`config.mk`:
```
export PLATFORM = ihp-sg13g2
export DESIGN_NAME = load_store_unit_flat
export DESIGN_NICKNAME = d
export VERILOG_FILES = /design/src/rtl/lsu_pkg.sv /design/src/rtl/load_store_unit_if.sv /design/src/rtl/lsu_load_extend.sv /design/src/rtl/load_store_unit.sv /design/src/flat_wrapper.sv
export SDC_FILE = /design/constraint.sdc
export NUM_CORES = 1
export LEC_CHECK = 0
export ABC_AREA = 0
export BUFFER_PORTS_ARGS = -buffer_cell sg13g2_buf_2
export CAP_MARGIN = 20
export CORE_MARGIN = 22
export CORE_UTILIZATION = 55
export DETAILED_ROUTE_END_ITERATION = 8
export GPL_TIMING_DRIVEN = 0
export MAX_ROUTING_LAYER = Metal4
export PLACE_DENSITY = 0.8
export SKIP_CTS_REPAIR_TIMING = 1
export SLEW_MARGIN = 30
export SYNTH_ARGS = -nofsm -noshare
export SYNTH_HDL_FRONTEND = slang
export SYNTH_HIERARCHICAL = 1
export SYNTH_SLANG_ARGS = --single-unit
```
`constraint.sdc`:
```
create_clock -name clk -period 1.55 [get_ports clk]
set_input_delay 0.2325 -clock clk [delete_from_list [all_inputs] [get_ports clk]]
set_output_delay 0.2325 -clock clk [all_outputs]
set_load 0.05 [all_outputs]
```
`src/rtl/lsu_pkg.sv`:
```
// Shared encodings for the load/store unit and the control unit that drives it.
package lsu_pkg;

    typedef enum logic [2:0] {
        LB  = 3'b000,
        LH  = 3'b001,
        LW  = 3'b010,
        LBU = 3'b011,
        LHU = 3'b100
    } load_src_e;

    typedef enum logic [1:0] {
        SB = 2'b00,
        SH = 2'b01,
        SW = 2'b10
    } store_src_e;

    typedef enum logic [1:0] {
        StIdle,
        StReq,
        StWaitR,
        StDone
    } lsu_state_e;

    // Halfwords need addr[0]=0, words need addr[1:0]=0; undefined codes behave as words.
    function automatic logic is_misaligned(input logic       we,
                                           input logic [2:0] load_src,
                                           input logic [1:0] store_src,
                                           input logic [1:0] offset);
        logic mis;
        if (we) begin
            case (store_src)
                SB:      mis = 1'b0;
                SH:      mis = offset[0];
                default: mis = |offset;
            endcase
        end else begin
            case (load_src)
                LB, LBU: mis = 1'b0;
                LH, LHU: mis = offset[0];
                default: mis = |offset;
            endcase
        end
        return mis;
    endfunction

endpackage

```
`src/rtl/load_store_unit_if.sv`:
```
// Data-memory request/response bus between the LSU (master) and data memory (slave).
interface load_store_unit_if;
    logic        mem_req;
    logic        mem_ready;
    logic        mem_we;
    logic [31:0] mem_addr;
    logic [3:0]  mem_be;
    logic [31:0] mem_wdata;
    logic        mem_rvalid;
    logic [31:0] mem_rdata;

    modport master (
        output mem_req, mem_we, mem_addr, mem_be, mem_wdata,
        input  mem_ready, mem_rvalid, mem_rdata
    );

    modport slave (
        input  mem_req, mem_we, mem_addr, mem_be, mem_wdata,
        output mem_ready, mem_rvalid, mem_rdata
    );
endinterface

```
`src/rtl/lsu_load_extend.sv`:
```
// Picks the addressed byte/halfword out of a read word and sign- or zero-extends it.
module lsu_load_extend
    import lsu_pkg::*;
(
    input  logic [31:0] word_i,
    input  logic [1:0]  offset_i,
    input  logic [2:0]  load_src_i,
    output logic [31:0] result_o
);

    logic [7:0]  byte_sel;
    logic [15:0] half_sel;

    // Lane select then extension; undefined codes return the full word.
    always_comb begin
        byte_sel = word_i[{offset_i, 3'b000} +: 8];
        half_sel = offset_i[1] ? word_i[31:16] : word_i[15:0];
        result_o = word_i;
        case (load_src_i)
            LB:      result_o = {{24{byte_sel[7]}}, byte_sel};
            LH:      result_o = {{16{half_sel[15]}}, half_sel};
            LBU:     result_o = {24'h000000, byte_sel};
            LHU:     result_o = {16'h0000, half_sel};
            default: result_o = word_i;
        endcase
    end

endmodule

```
`src/rtl/load_store_unit.sv`:
```
// Multi-cycle data-memory front end: aligns requests, builds byte enables, extends loads.
module load_store_unit
    import lsu_pkg::*;
#(
    parameter int unsigned TIMEOUT_CYCLES = 256,
    parameter int unsigned TO_W           = $clog2(TIMEOUT_CYCLES + 1)
) (
    input  logic                     clk,
    input  logic                     reset,
    input  logic                     req_valid,
    input  logic                     req_we,
    input  logic [2:0]               load_src,
    input  logic [1:0]               store_src,
    input  logic [31:0]              addr,
    input  logic [31:0]              wdata,
    output logic                     stall,
    output logic                     done,
    output logic [31:0]              rdata,
    output logic                     err,
    load_store_unit_if.master        mem
);

    localparam logic [TO_W-1:0] ToLast = TO_W'(TIMEOUT_CYCLES - 1);

    lsu_state_e  state_q, state_d;
    logic        mem_req_q, mem_req_d;
    logic        mem_we_q, mem_we_d;
    logic [31:0] mem_addr_q, mem_addr_d;
    logic [3:0]  mem_be_q, mem_be_d;
    logic [31:0] mem_wdata_q, mem_wdata_d;
    logic [2:0]  load_src_q, load_src_d;
    logic [1:0]  off_q, off_d;
    logic [31:0] rdata_q, rdata_d;
    logic        err_q, err_d;
    logic [TO_W-1:0] cnt_q, cnt_d;

    logic [3:0]  req_be;
    logic [31:0] req_wdata;
    logic [31:0] ext_word;

    lsu_load_extend u_load_extend (
        .word_i     (mem.mem_rdata),
        .offset_i   (off_q),
        .load_src_i (load_src_q),
        .result_o   (ext_word)
    );

    // Byte enables and lane-replicated store data for the incoming access.
    always_comb begin
        req_be    = 4'b1111;
        req_wdata = wdata;
        if (req_we) begin
            case (store_src)
                SB: begin
                    req_be    = 4'b0001 << addr[1:0];
                    req_wdata = {4{wdata[7:0]}};
                end
                SH: begin
                    req_be    = 4'b0011 << {addr[1], 1'b0};
                    req_wdata = {2{wdata[15:0]}};
                end
                default: begin
                    req_be    = 4'b1111;
                    req_wdata = wdata;
                end
            endcase
        end
    end

    // Next-state logic; completion takes priority over the timeout in the same cycle.
    always_comb begin
        state_d     = state_q;
        mem_req_d   = mem_req_q;
        mem_we_d    = mem_we_q;
        mem_addr_d  = mem_addr_q;
        mem_be_d    = mem_be_q;
        mem_wdata_d = mem_wdata_q;
        load_src_d  = load_src_q;
        off_d       = off_q;
        rdata_d     = rdata_q;
        err_d       = err_q;
        cnt_d       = '0;
        unique case (state_q)
            StIdle: begin
                if (req_valid) begin
                    if (is_misaligned(req_we, load_src, store_src, addr[1:0])) begin
                        state_d = StDone;
                        err_d   = 1'b1;
                        rdata_d = '0;
                    end else begin
                        state_d     = StReq;
                        mem_req_d   = 1'b1;
                        mem_we_d    = req_we;
                        mem_addr_d  = {addr[31:2], 2'b00};
                        mem_be_d    = req_be;
                        mem_wdata_d = req_wdata;
                        load_src_d  = load_src;
                        off_d       = addr[1:0];
                    end
                end
            end
            StReq: begin
                if (mem.mem_ready) begin
                    mem_req_d = 1'b0;
                    if (mem_we_q) begin
                        state_d = StDone;
                        err_d   = 1'b0;
                        rdata_d = '0;
                    end else if (mem.mem_rvalid) begin
                        state_d = StDone;
                        err_d   = 1'b0;
                        rdata_d = ext_word;
                    end else begin
                        // Counter keeps running across the REQ->WAIT_R hop.
                        state_d = StWaitR;
                        cnt_d   = cnt_q + TO_W'(1);
                    end
                end else if (cnt_q >= ToLast) begin
                    state_d   = StDone;
                    mem_req_d = 1'b0;
                    err_d     = 1'b1;
                    rdata_d   = '0;
                end else begin
                    cnt_d = cnt_q + TO_W'(1);
                end
            end
            StWaitR: begin
                if (mem.mem_rvalid) begin
                    state_d = StDone;
                    err_d   = 1'b0;
                    rdata_d = ext_word;
                end else if (cnt_q >= ToLast) begin
                    state_d = StDone;
                    err_d   = 1'b1;
                    rdata_d = '0;
                end else begin
                    cnt_d = cnt_q + TO_W'(1);
                end
            end
            StDone: begin
                state_d = StIdle;
            end
            default: begin
                state_d = StIdle;
            end
        endcase
    end

    // State and registered memory-side outputs, synchronous active-low reset.
    always_ff @(posedge clk) begin
        if (!reset) begin
            state_q     <= StIdle;
            mem_req_q   <= 1'b0;
            mem_we_q    <= 1'b0;
            mem_addr_q  <= '0;
            mem_be_q    <= '0;
            mem_wdata_q <= '0;
            load_src_q  <= '0;
            off_q       <= '0;
            rdata_q     <= '0;
            err_q       <= 1'b0;
            cnt_q       <= '0;
        end else begin
            state_q     <= state_d;
            mem_req_q   <= mem_req_d;
            mem_we_q    <= mem_we_d;
            mem_addr_q  <= mem_addr_d;
            mem_be_q    <= mem_be_d;
            mem_wdata_q <= mem_wdata_d;
            load_src_q  <= load_src_d;
            off_q       <= off_d;
            rdata_q     <= rdata_d;
            err_q       <= err_d;
            cnt_q       <= cnt_d;
        end
    end

    assign mem.mem_req   = mem_req_q;
    assign mem.mem_we    = mem_we_q;
    assign mem.mem_addr  = mem_addr_q;
    assign mem.mem_be    = mem_be_q;
    assign mem.mem_wdata = mem_wdata_q;

    assign stall = req_valid && (state_q != StDone);
    assign done  = (state_q == StDone);
    assign rdata = rdata_q;
    assign err   = err_q;

endmodule

```
`src/flat_wrapper.sv`:
```
// flat-port wrapper written by rule: the top's interface ports become plain ports
module load_store_unit_flat import lsu_pkg::*;
#(
    parameter int unsigned TIMEOUT_CYCLES = 256,
    parameter int unsigned TO_W           = $clog2(TIMEOUT_CYCLES + 1)
)
  (clk, reset, req_valid, req_we, load_src, store_src, addr, wdata, stall, done, rdata, err, mem_mem_req, mem_mem_we, mem_mem_addr, mem_mem_be, mem_mem_wdata, mem_mem_ready, mem_mem_rvalid, mem_mem_rdata);
  load_store_unit_if mem_i ();
  input  logic clk;
  input  logic reset;
  input  logic req_valid;
  input  logic req_we;
  input  logic [2:0] load_src;
  input  logic [1:0] store_src;
  input  logic [31:0] addr;
  input  logic [31:0] wdata;
  output logic stall;
  output logic done;
  output logic [31:0] rdata;
  output logic err;
  output wire logic [$bits(mem_i.mem_req)-1:0] mem_mem_req;
  output wire logic [$bits(mem_i.mem_we)-1:0] mem_mem_we;
  output wire logic [$bits(mem_i.mem_addr)-1:0] mem_mem_addr;
  output wire logic [$bits(mem_i.mem_be)-1:0] mem_mem_be;
  output wire logic [$bits(mem_i.mem_wdata)-1:0] mem_mem_wdata;
  input wire logic [$bits(mem_i.mem_ready)-1:0] mem_mem_ready;
  input wire logic [$bits(mem_i.mem_rvalid)-1:0] mem_mem_rvalid;
  input wire logic [$bits(mem_i.mem_rdata)-1:0] mem_mem_rdata;
  assign mem_mem_req = mem_i.mem_req;
  assign mem_mem_we = mem_i.mem_we;
  assign mem_mem_addr = mem_i.mem_addr;
  assign mem_mem_be = mem_i.mem_be;
  assign mem_mem_wdata = mem_i.mem_wdata;
  assign mem_i.mem_ready = mem_mem_ready;
  assign mem_i.mem_rvalid = mem_mem_rvalid;
  assign mem_i.mem_rdata = mem_mem_rdata;
  load_store_unit #(.TIMEOUT_CYCLES(TIMEOUT_CYCLES), .TO_W(TO_W)) u_core (.clk(clk), .reset(reset), .req_valid(req_valid), .req_we(req_we), .load_src(load_src), .store_src(store_src), .addr(addr), .wdata(wdata), .stall(stall), .done(done), .rdata(rdata), .err(err), .mem(mem_i));
endmodule
```
==> impl_metrics.json, run 1 <==
{
  "run_status": "complete, but fails checks",
  "failed_checks": "fanout limit",
  "synth_cell_type_count": 33,
  "drt_iter0_markers": 762,
  "ir_worst_vdd_uv": 12100,
  "synth_top_cell_area_share": 0.423,
  "postRouteAntennaNets": 0,
  "arrival_ns": 1.75,
  "gp_congestion": 0.756,
  "grt_pass1_vias": 8200,
  "period_share": 0.992,
  "hold_path.class": "input port to register",
  "syn_avg_cell_area_um2": 14.8,
  "synth_cells": 913,
  "io_buffer_count": 205,
  "synth_top_area_cell": "dfrbpq_1",
  "ff2ff_path_depth": 11,
  "row_count": 41,
  "fin_area_um2": 18900,
  "io_pins": 212,
  "worstHoldPathCells": 3,
  "layout-drive-gt1-share": 0.261,
  "via_count": 8454,
  "crit_fanout": 8,
  "drt_first_pass_iters": 5,
  "worst_slew_pin_slew_ns": 0.308,
  "die_h_um": 201,
  "fin_util": 0.778,
  "synth_seq_cells": 117,
  "skew_ns": 0.00630,
  "grt_usage": 0.173,
  "cts_root_buf": "buf_8",
  "fmax_mhz": 651,
  "crit_type": "register to register",
  "placedInstanceArea_um2": 16800,
  "antenna_found_initial": 0,
  "crit_required_ns": 1.77,
  "hp-start": "addr[22]",
  "hpwl_um": 30600,
  "synth-seq-area-share": 0.423,
  "r2r_slack_ns": 0.01,
  "cp_slowest_cell": "mux4_1",
  "path_clk_slew_ns": 0.02,
  "startpoint_type": "register",
  "grt_first_pass_wirelength_um": 56700,
  "slew_headroom": 0.877,
  "fp.dieW_um": 201,
  "cts-buffers-inserted": 49,
  "crit_path_end_kind": "register",
  "clock_sinks": 117,
  "period_needed_ns": 1.54,
  "clk_latency_ns": 0.37,
  "tapCellCount": 0,
  "fanout_violations": 1,
  "p_leak_nw": 486,
  "reg2reg_to": "u_core/rdata[18]",
  "die-area_um2": 40400,
  "synth_area_leaders": "dfrbpq_1 42%, o21ai_1 7.9%, nand3_1 7.8%, a221oi_1 5.7%, a21oi_1 4.8%",
  "wl_metal3_um": 17300,
  "crit_top_cell": "buf_16",
  "wl_um": 38700,
  "critical-path-max-stage-delay_ns": 0.24,
  "start_util": 0.559,
  "antenna_cells": 0,
  "syn2layout_area_growth_pct": 39.3,
  "dr_wl_metal4_um": 2570,
  "r2r_start": "u_core/off_q[1]",
  "grt_overflow": 0,
  "drcViolationCount": 0,
  "cts_tree": "built",
  "core_area_um2": 24300,
  "htree_levels": 5,
  "syn-cell-area_um2": 13500,
  "routedWlPerCell_um": 27.7,
  "drv_slew": 0,
  "hold_end": "u_core/mem.mem_addr[22]",
  "setup_viol": 0,
  "maxCapViolCount": 0,
  "power.density_nw_per_um2": 555,
  "cpLargestDelayFamily": "simple AND/OR/NAND/NOR gates",
  "vias_per_cell": 6.05,
  "grt_max_degree": 17,
  "wl_metal2_um": 18900,
  "ys_warn_count": 5,
  "hold_viol": 0,
  "path_cells": "buf_8 > mux4_1 > and2_2 > buf_16 > buf_16 > buf_16 > o21ai_1 > nand3_1 > nand3_1 > and3_1 > a221oi_1",
  "rsz0062_at_grt": "yes",
  "critPathBufInv": 4,
  "final_nets": 1495,
  "clockBufferDepth": 3
}
-- layer usage --
layer	part of all wire	GRT usage
Metal4	0.066	0.00370
Metal5	0	-
Metal2	0.49	0.310
Metal3	0.45	0.198
-- registers in the layout (all words and copies together) (netlist names), 2 cells and up --
name                  cells
u_core/mem.mem_wdata     32
u_core/rdata             32
u_core/mem.mem_addr      30
u_core/cnt_q              9
u_core/mem.mem_be         4
u_core/load_src_q         3
u_core/off_q              2
u_core/state_q            2
-- worst max-delay path by stage --
stage                              start          endpoint  slack (ns)  cells past startpoint
global route             u_core/off_q[1]  u_core/rdata[24]       -0.06                     12
detailed placement     mem_mem_rdata[31]  u_core/rdata[31]       -0.40                     12
CTS                 u_core/load_src_q[2]  u_core/rdata[31]       -0.38                     13
global placement    u_core/load_src_q[2]  u_core/rdata[13]       -0.01                      9
finish                   u_core/off_q[1]  u_core/rdata[18]        0.01                     11
floorplan                u_core/off_q[1]  u_core/rdata[15]        0.24                     10
-- tightest hold or removal path, stage by stage --
cell and delay [ns]:
buf_2 0.06, o21ai_1 0.04, a21oi_1 0.05
-- logic make-up (layout without fill, tap and decap cells) --
group | Yosys count | count (layout) | synth area share
and+or+nand+nor | 332 | 332 | 0.222
AOI/OAI and AO/OA | 269 | 269 | 0.207
buffers and inverters | 168 | 535 | 0.114
DFF | 117 | 117 | 0.423
muxes | 16 | 16 | 0.0229
xor gates and xnor gates | 9 | 9 | 0.00964
other | 2 | 119 | 0.00107
-- placed cells by master (no fill, tap or decap), types with 2 or more instances in the layout --
master	n
a21oi_2	3
inv_1	81
nand4_1	10
buf_16	22
a22oi_1	13
nor2b_1	6
buf_8	49
dfrbpq_2	3
a21oi_1	70
nand2_1	65
nor2_1	22
buf_2	258
and2_2	3
nor2b_2	3
nor2_2	2
and4_1	2
and3_1	33
xnor2_1	6
nand2_2	2
buf_1	107
or2_1	5
a221oi_1	53
a21o_1	11
tiehi	117
nor3_1	23
buf_4	18
xor2_1	3
and2_1	30
dfrbpq_1	114
tielo	2
nand3_1	116
o21ai_1	118
nand2b_1	9
mux2_1	15
-- power breakdown --
group	internal [mW]	total, mW	switching, mW
Sequential	4.32	4.38	0.0600
Clock	3.08	4.32	1.25
Combinational	0.732	1.77	1.03
Total	8.13	10.5	2.34
-- area by class of cell --
| type | instances | area [um2] |
|---|---|---|
| multi-input cells | 626 | 6290 |
| flip-flops and latches | 117 | 5740 |
| fillers | 1057 | 5380 |
| repair buffers | 310 | 2890 |
| clock buffers | 49 | 1500 |
| plain buffers | 95 | 1140 |
| tie cells | 119 | 864 |
| inverters | 70 | 381 |
| clock inverters | 11 | 59.9 |
-- through the flow --
step / worst slack, ns / setup TNS, ns / cells / hold slack, ns / power (mW)
after floorplan: 0.240 / 0 / 1030 / 0.280 / 5.52
after global placement: -0.0136 / -0.0136 / 1235 / 0.280 / 5.96
after detailed placement: -0.395 / -13.84 / 1315 / 0.285 / 6.05
after CTS: -0.381 / -11.88 / 1375 / 0.0229 / 10.4
after global routing: -0.0579 / -0.652 / 1397 / 0.0162 / 10.8
final: 0.0127 / 0 / 1397 / 0.0443 / 10.5
-- synthesized netlist by cell type --
cell type,instances
nand2_1,66
mux2_1,15
and3_1,33
and4_1,2
buf_8,13
nor2b_1,7
buf_4,5
inv_1,70
tiehi,1
buf_2,29
o21ai_1,118
nand2b_1,9
xnor2_1,6
nor4_1,1
a22oi_1,13
buf_1,47
nor2_1,24
nand2_2,1
nand4_1,10
a21oi_2,2
nor2b_2,2
a21o_1,12
nand3_1,116
xor2_1,3
nor3_1,23
a221oi_1,53
and2_1,33
dfrbpq_1,117
mux4_1,1
a21oi_1,71
or2_1,5
tielo,1
buf_16,4
Power figures use the tool's default switching activity.
==> run 2, diff against run 1 <==
Settings changed: RECOVER_POWER from default to 25.
==> impl_metrics.json, run 2 (synthesis results as in run 1) <==
{
  "p_comb_frac": 0.167,
  "final_nets": 1495,
  "htree_levels": 5,
  "postRouteAntennaNets": 0,
  "row_count": 41,
  "antenna_cells": 0,
  "setup_viol": 0,
  "fanout_violations": 1,
  "share_clk_of_total_power": 0.414,
  "skew_ns": 0.00591,
  "swShare": 0.224,
  "metal2_usage": 0.310,
  "failed_checks": "fanout limit",
  "fillCellCount": 1088,
  "grt_max_degree": 17,
  "hold_viol": 0,
  "clk_latency_ns": 0.37,
  "grt_first_pass_wirelength_um": 56700,
  "cts_tree": "built",
  "io_pins": 212,
  "path_clk_slew_ns": 0.02,
  "period_share": 0.990,
  "drv_slew": 0,
  "ff2ff_path_depth": 11,
  "power.density_nw_per_um2": 557,
  "fmax_mhz": 652,
  "drcViolationCount": 0,
  "crit_path_end_kind": "register",
  "arrival_ns": 1.76,
  "crit_fanout": 8,
  "place_worst_setup_slack_ns": -0.395,
  "grt_busiest_layer": "Metal2",
  "slew_headroom": 0.876,
  "antenna_found_initial": 0,
  "rsz0062_at_grt": "yes",
  "cts-buffers-inserted": 49,
  "fin_util": 0.774,
  "drt_iter0_markers": 708,
  "whs_ns": 0.0454,
  "p_sw_mw": 2.34,
  "clock_sinks": 117,
  "fp.dieW_um": 201,
  "startpoint_type": "register",
  "startpoint": "u_core/off_q[1]",
  "wl_um": 38700,
  "via_count": 8449,
  "metal3_usage": 0.198,
  "cts_root_buf": "buf_8",
  "syn2layout_area_growth_pct": 38.6,
  "clockBufferDepth": 3,
  "layout-drive-gt1-share": 0.225,
  "placedInstanceArea_um2": 16800,
  "seqPwrFrac": 0.419,
  "hpwl_um": 30600,
  "p_leak_nw": 483,
  "core_area_um2": 24300,
  "setup_ws_ns": 0.0160,
  "die-area_um2": 40400,
  "hold_path.class": "input port to register",
  "fin_area_um2": 18800,
  "maxCapViolCount": 0,
  "io_buffer_count": 205,
  "layout_common_cells": "208 x buf_2, 157 x buf_1, 118 x o21ai_1, 117 x tiehi, 116 x nand3_1",
  "ir_worst_vdd_uv": 12100,
  "p_int_mw": 8.11,
  "final_common_cell": "buf_2",
  "grtUsagemetal4": 0.00370,
  "tapCellCount": 0,
  "grt_pass1_vias": 8200,
  "crit_type": "register to register",
  "vias_per_cell": 6.05,
  "r2r_start": "u_core/off_q[1]",
  "gp_congestion": 0.756,
  "crit_required_ns": 1.78,
  "grt_usage": 0.173,
  "drt_first_pass_iters": 6,
  "grt_overflow": 0,
  "routedWlPerCell_um": 27.7,
  "period_needed_ns": 1.53,
  "worstHoldPathCells": 3,
  "run_status": "complete, but fails checks",
  "die_h_um": 201,
  "start_util": 0.559,
  "worst_slew_pin_slew_ns": 0.310,
  "hp-start": "addr[14]"
}
-- run 2: changes by cell type in the layout (fill, tap and decap cells not counted) --
cell	previous run	this run
buf_2	258	208
buf_1	107	157
-- run 2: per-stage QoR --
step / total power, mW / TNS (ns) / instances
final: 10.5 / 0 / 1397
after global routing: 10.8 / -0.652 / 1397
after CTS: 10.4 / -11.88 / 1375
after detailed placement: 6.05 / -13.84 / 1315
after global placement: 5.96 / -0.0136 / 1235
after floorplan: 5.52 / 0 / 1030
-- run 2: layout make-up --
cell class	count	area [um2]	share of cell area
multi-input cells	626	6290	0.335
flip-flops and latches	117	5740	0.306
repair buffers	310	2800	0.149
clock buffers	49	1500	0.0801
plain buffers	95	1140	0.0606
tie cells	119	864	0.0460
inverters	70	381	0.0203
clock inverters	11	59.9	0.00319
-- run 2: layer usage --
layer | wire (um) | part of all wire
Metal2 | 18800 | 0.49
Metal5 | 0 | 0
Metal4 | 2670 | 0.069
Metal3 | 17200 | 0.45
-- run 2: path summary, 6_finish.rpt --
check | end | slack (ns)
min reg2reg | u_core/cnt_q[0] | 0.28
max | u_core/rdata[23] | 0.02
min | u_core/mem.mem_addr[14] | 0.05
max reg2reg | u_core/rdata[23] | 0.02
-- run 2: power groups by stage --
stage / logic (mW) / registers [mW] / clock network (mW)
floorplan: 0.871 / 4.65 / 0
global placement: 1.56 / 4.40 / 0
detailed placement: 1.64 / 4.41 / 0
CTS: 1.65 / 4.38 / 4.35
global route: 1.88 / 4.39 / 4.51
finish: 1.75 / 4.38 / 4.32
-- run 2: worst max-delay path: stages (launching register included) --
cell	delay, ns
dfrbpq_2	0.19
buf_8	0.08
mux4_1	0.23
and2_2	0.17
buf_16	0.09
buf_16	0.07
buf_16	0.07
a21oi_2	0.03
a22oi_1	0.12
nand3_1	0.14
and3_1	0.11
a221oi_1	0.11
==> run 3, diff against run 2 <==
Settings changed: CORE_ASPECT_RATIO from default to 1.2.
==> impl_metrics.json, run 3 (synthesis results as in run 1) <==
{
  "cpLargestDelayFamily": "compound AO/OA/AOI/OAI gates",
  "hp-start": "addr[3]",
  "antenna_found_initial": 0,
  "routedWlPerCell_um": 28.4,
  "power.density_nw_per_um2": 558,
  "syn2layout_area_growth_pct": 38.5,
  "ff2ff_path_depth": 8,
  "worstHoldPathCells": 3,
  "setup_viol": 0,
  "fp.dieW_um": 187,
  "row_count": 45,
  "seqPwrFrac": 0.419,
  "critPathBufInv": 1,
  "path_cells": "mux4_1 > buf_2 > a21oi_2 > a221oi_1 > a21o_1 > nand3_1 > and3_1 > a221oi_1",
  "postRouteAntennaNets": 0,
  "grt_overflow": 0,
  "period_needed_ns": 1.55,
  "vias_per_cell": 6.11,
  "via_count": 8541,
  "layout_common_cells": "217 x buf_2, 148 x buf_1, 118 x o21ai_1, 117 x tiehi, 116 x nand3_1",
  "cts_root_buf": "buf_8",
  "cts-buffers-inserted": 49,
  "fanout_violations": 1,
  "drt_first_pass_iters": 5,
  "hpwl_um": 30700,
  "crit_type": "register to register",
  "path_clk_slew_ns": 0.02,
  "critical-path-max-stage-delay_ns": 0.24,
  "core_area_um2": 24300,
  "whs_ns": 0.0472,
  "hold_end": "u_core/mem.mem_addr[3]",
  "p_comb_frac": 0.168,
  "die-area_um2": 40400,
  "grt_first_pass_wirelength_um": 58300,
  "cts_tree": "built",
  "io_pins": 212,
  "start_util": 0.557,
  "r2r_start": "u_core/off_q[1]",
  "slew_headroom": 0.880,
  "failed_checks": "fanout limit",
  "grt_max_degree": 17,
  "hold_viol": 0,
  "wl_metal3_um": 16600,
  "crit_path_end_kind": "register",
  "crit_top_cell": "a221oi_1",
  "antenna_cells": 0,
  "drt_iter0_markers": 710,
  "gp_congestion": 0.748,
  "clockBufferDepth": 3,
  "skew_ns": 0.0106,
  "wl_metal2_um": 19900,
  "drcViolationCount": 0,
  "crit_fanout": 7,
  "final_nets": 1495,
  "maxCapViolCount": 0,
  "die_h_um": 216,
  "hold_path.class": "input port to register",
  "p_sw_mw": 2.36,
  "grt_usage": 0.178,
  "period_share": 0.997,
  "layout-drive-gt1-share": 0.233,
  "tapCellCount": 0,
  "clk_latency_ns": 0.37,
  "layout.cells.non_filler": 1397,
  "io_buffer_count": 205,
  "fmax_mhz": 647,
  "startpoint_type": "register",
  "swShare": 0.226,
  "crit_required_ns": 1.77,
  "final_common_cell": "buf_2",
  "ir_worst_vdd_uv": 11600,
  "clock_sinks": 117,
  "htree_levels": 5,
  "run_status": "complete, but fails checks",
  "dr_wl_metal4_um": 3240,
  "dp_cells": 1315,
  "arrival_ns": 1.76,
  "reg2reg_to": "u_core/rdata[9]",
  "r2r_slack_ns": 0.005,
  "p_int_mw": 8.10,
  "wl_um": 39700,
  "worst_slew_pin_slew_ns": 0.302,
  "share_clk_of_total_power": 0.413,
  "grt_pass1_vias": 8210,
  "final.setup.tns_ns": 0,
  "drv_slew": 0,
  "cp_slowest_cell": "mux4_1",
  "p_leak_nw": 485
}
run 3: worst reg2reg max path: stages, from the launching register on:
cell	delay, ns
dfrbpq_2	0.21
mux4_1	0.24
buf_2	0.10
a21oi_2	0.11
a221oi_1	0.15
a21o_1	0.14
nand3_1	0.16
and3_1	0.15
a221oi_1	0.14
run 3: power by group through the flow:
stage                     combinational (mW)  sequential [mW]  clock [mW]
after floorplan                        0.871             4.65           0
after CTS                               1.67             4.38        4.33
final                                   1.76             4.38        4.32
after detailed placement                1.65             4.41           0
after global routing                    1.88             4.39        4.50
after global placement                  1.57             4.40           0
run 3: layout make-up:
class	instances	area, um2
inverter	70	381
clock buffer	49	1500
multi-input combinational	626	6300
tie	119	864
timing repair buffer	312	2800
clock inverter	11	59.9
buffer	93	1120
fill	1108	5560
sequential	117	5740
run 3: per-layer routing:
metal	vias to the layer above	GRT usage	part of all wire
Metal3	466	0.186	0.42
Metal1	4172	-	-
Metal2	3903	0.332	0.50
Metal4	0	0.0130	0.082
Metal5	-	-	0
run 3: stage by stage:
stage	util	total power, mW	instance area, um2	worst slack (ns)
CTS	0.756	10.4	18400	-0.451
finish	0.771	10.5	18800	0.00490
global route	0.771	10.8	18800	-0.0760
global placement	0.668	5.97	16300	0.00795
detailed placement	0.692	6.06	16800	-0.444
floorplan	-	5.52	14400	0.240
run 3: how the worst max path moves through the flow:
| stage | startpoint | slack, ns | endpoint | cells after the start |
|---|---|---|---|---|
| floorplan | u_core/off_q[1] | 0.24 | u_core/rdata[15] | 10 |
| global placement | u_core/load_src_q[2] | 0.008 | u_core/rdata[13] | 9 |
| detailed placement | u_core/load_src_q[2] | -0.44 | u_core/rdata[31] | 13 |
| CTS | u_core/load_src_q[2] | -0.45 | u_core/rdata[31] | 13 |
| global route | u_core/off_q[1] | -0.08 | u_core/rdata[9] | 9 |
| finish | u_core/off_q[1] | 0.005 | u_core/rdata[9] | 8 |
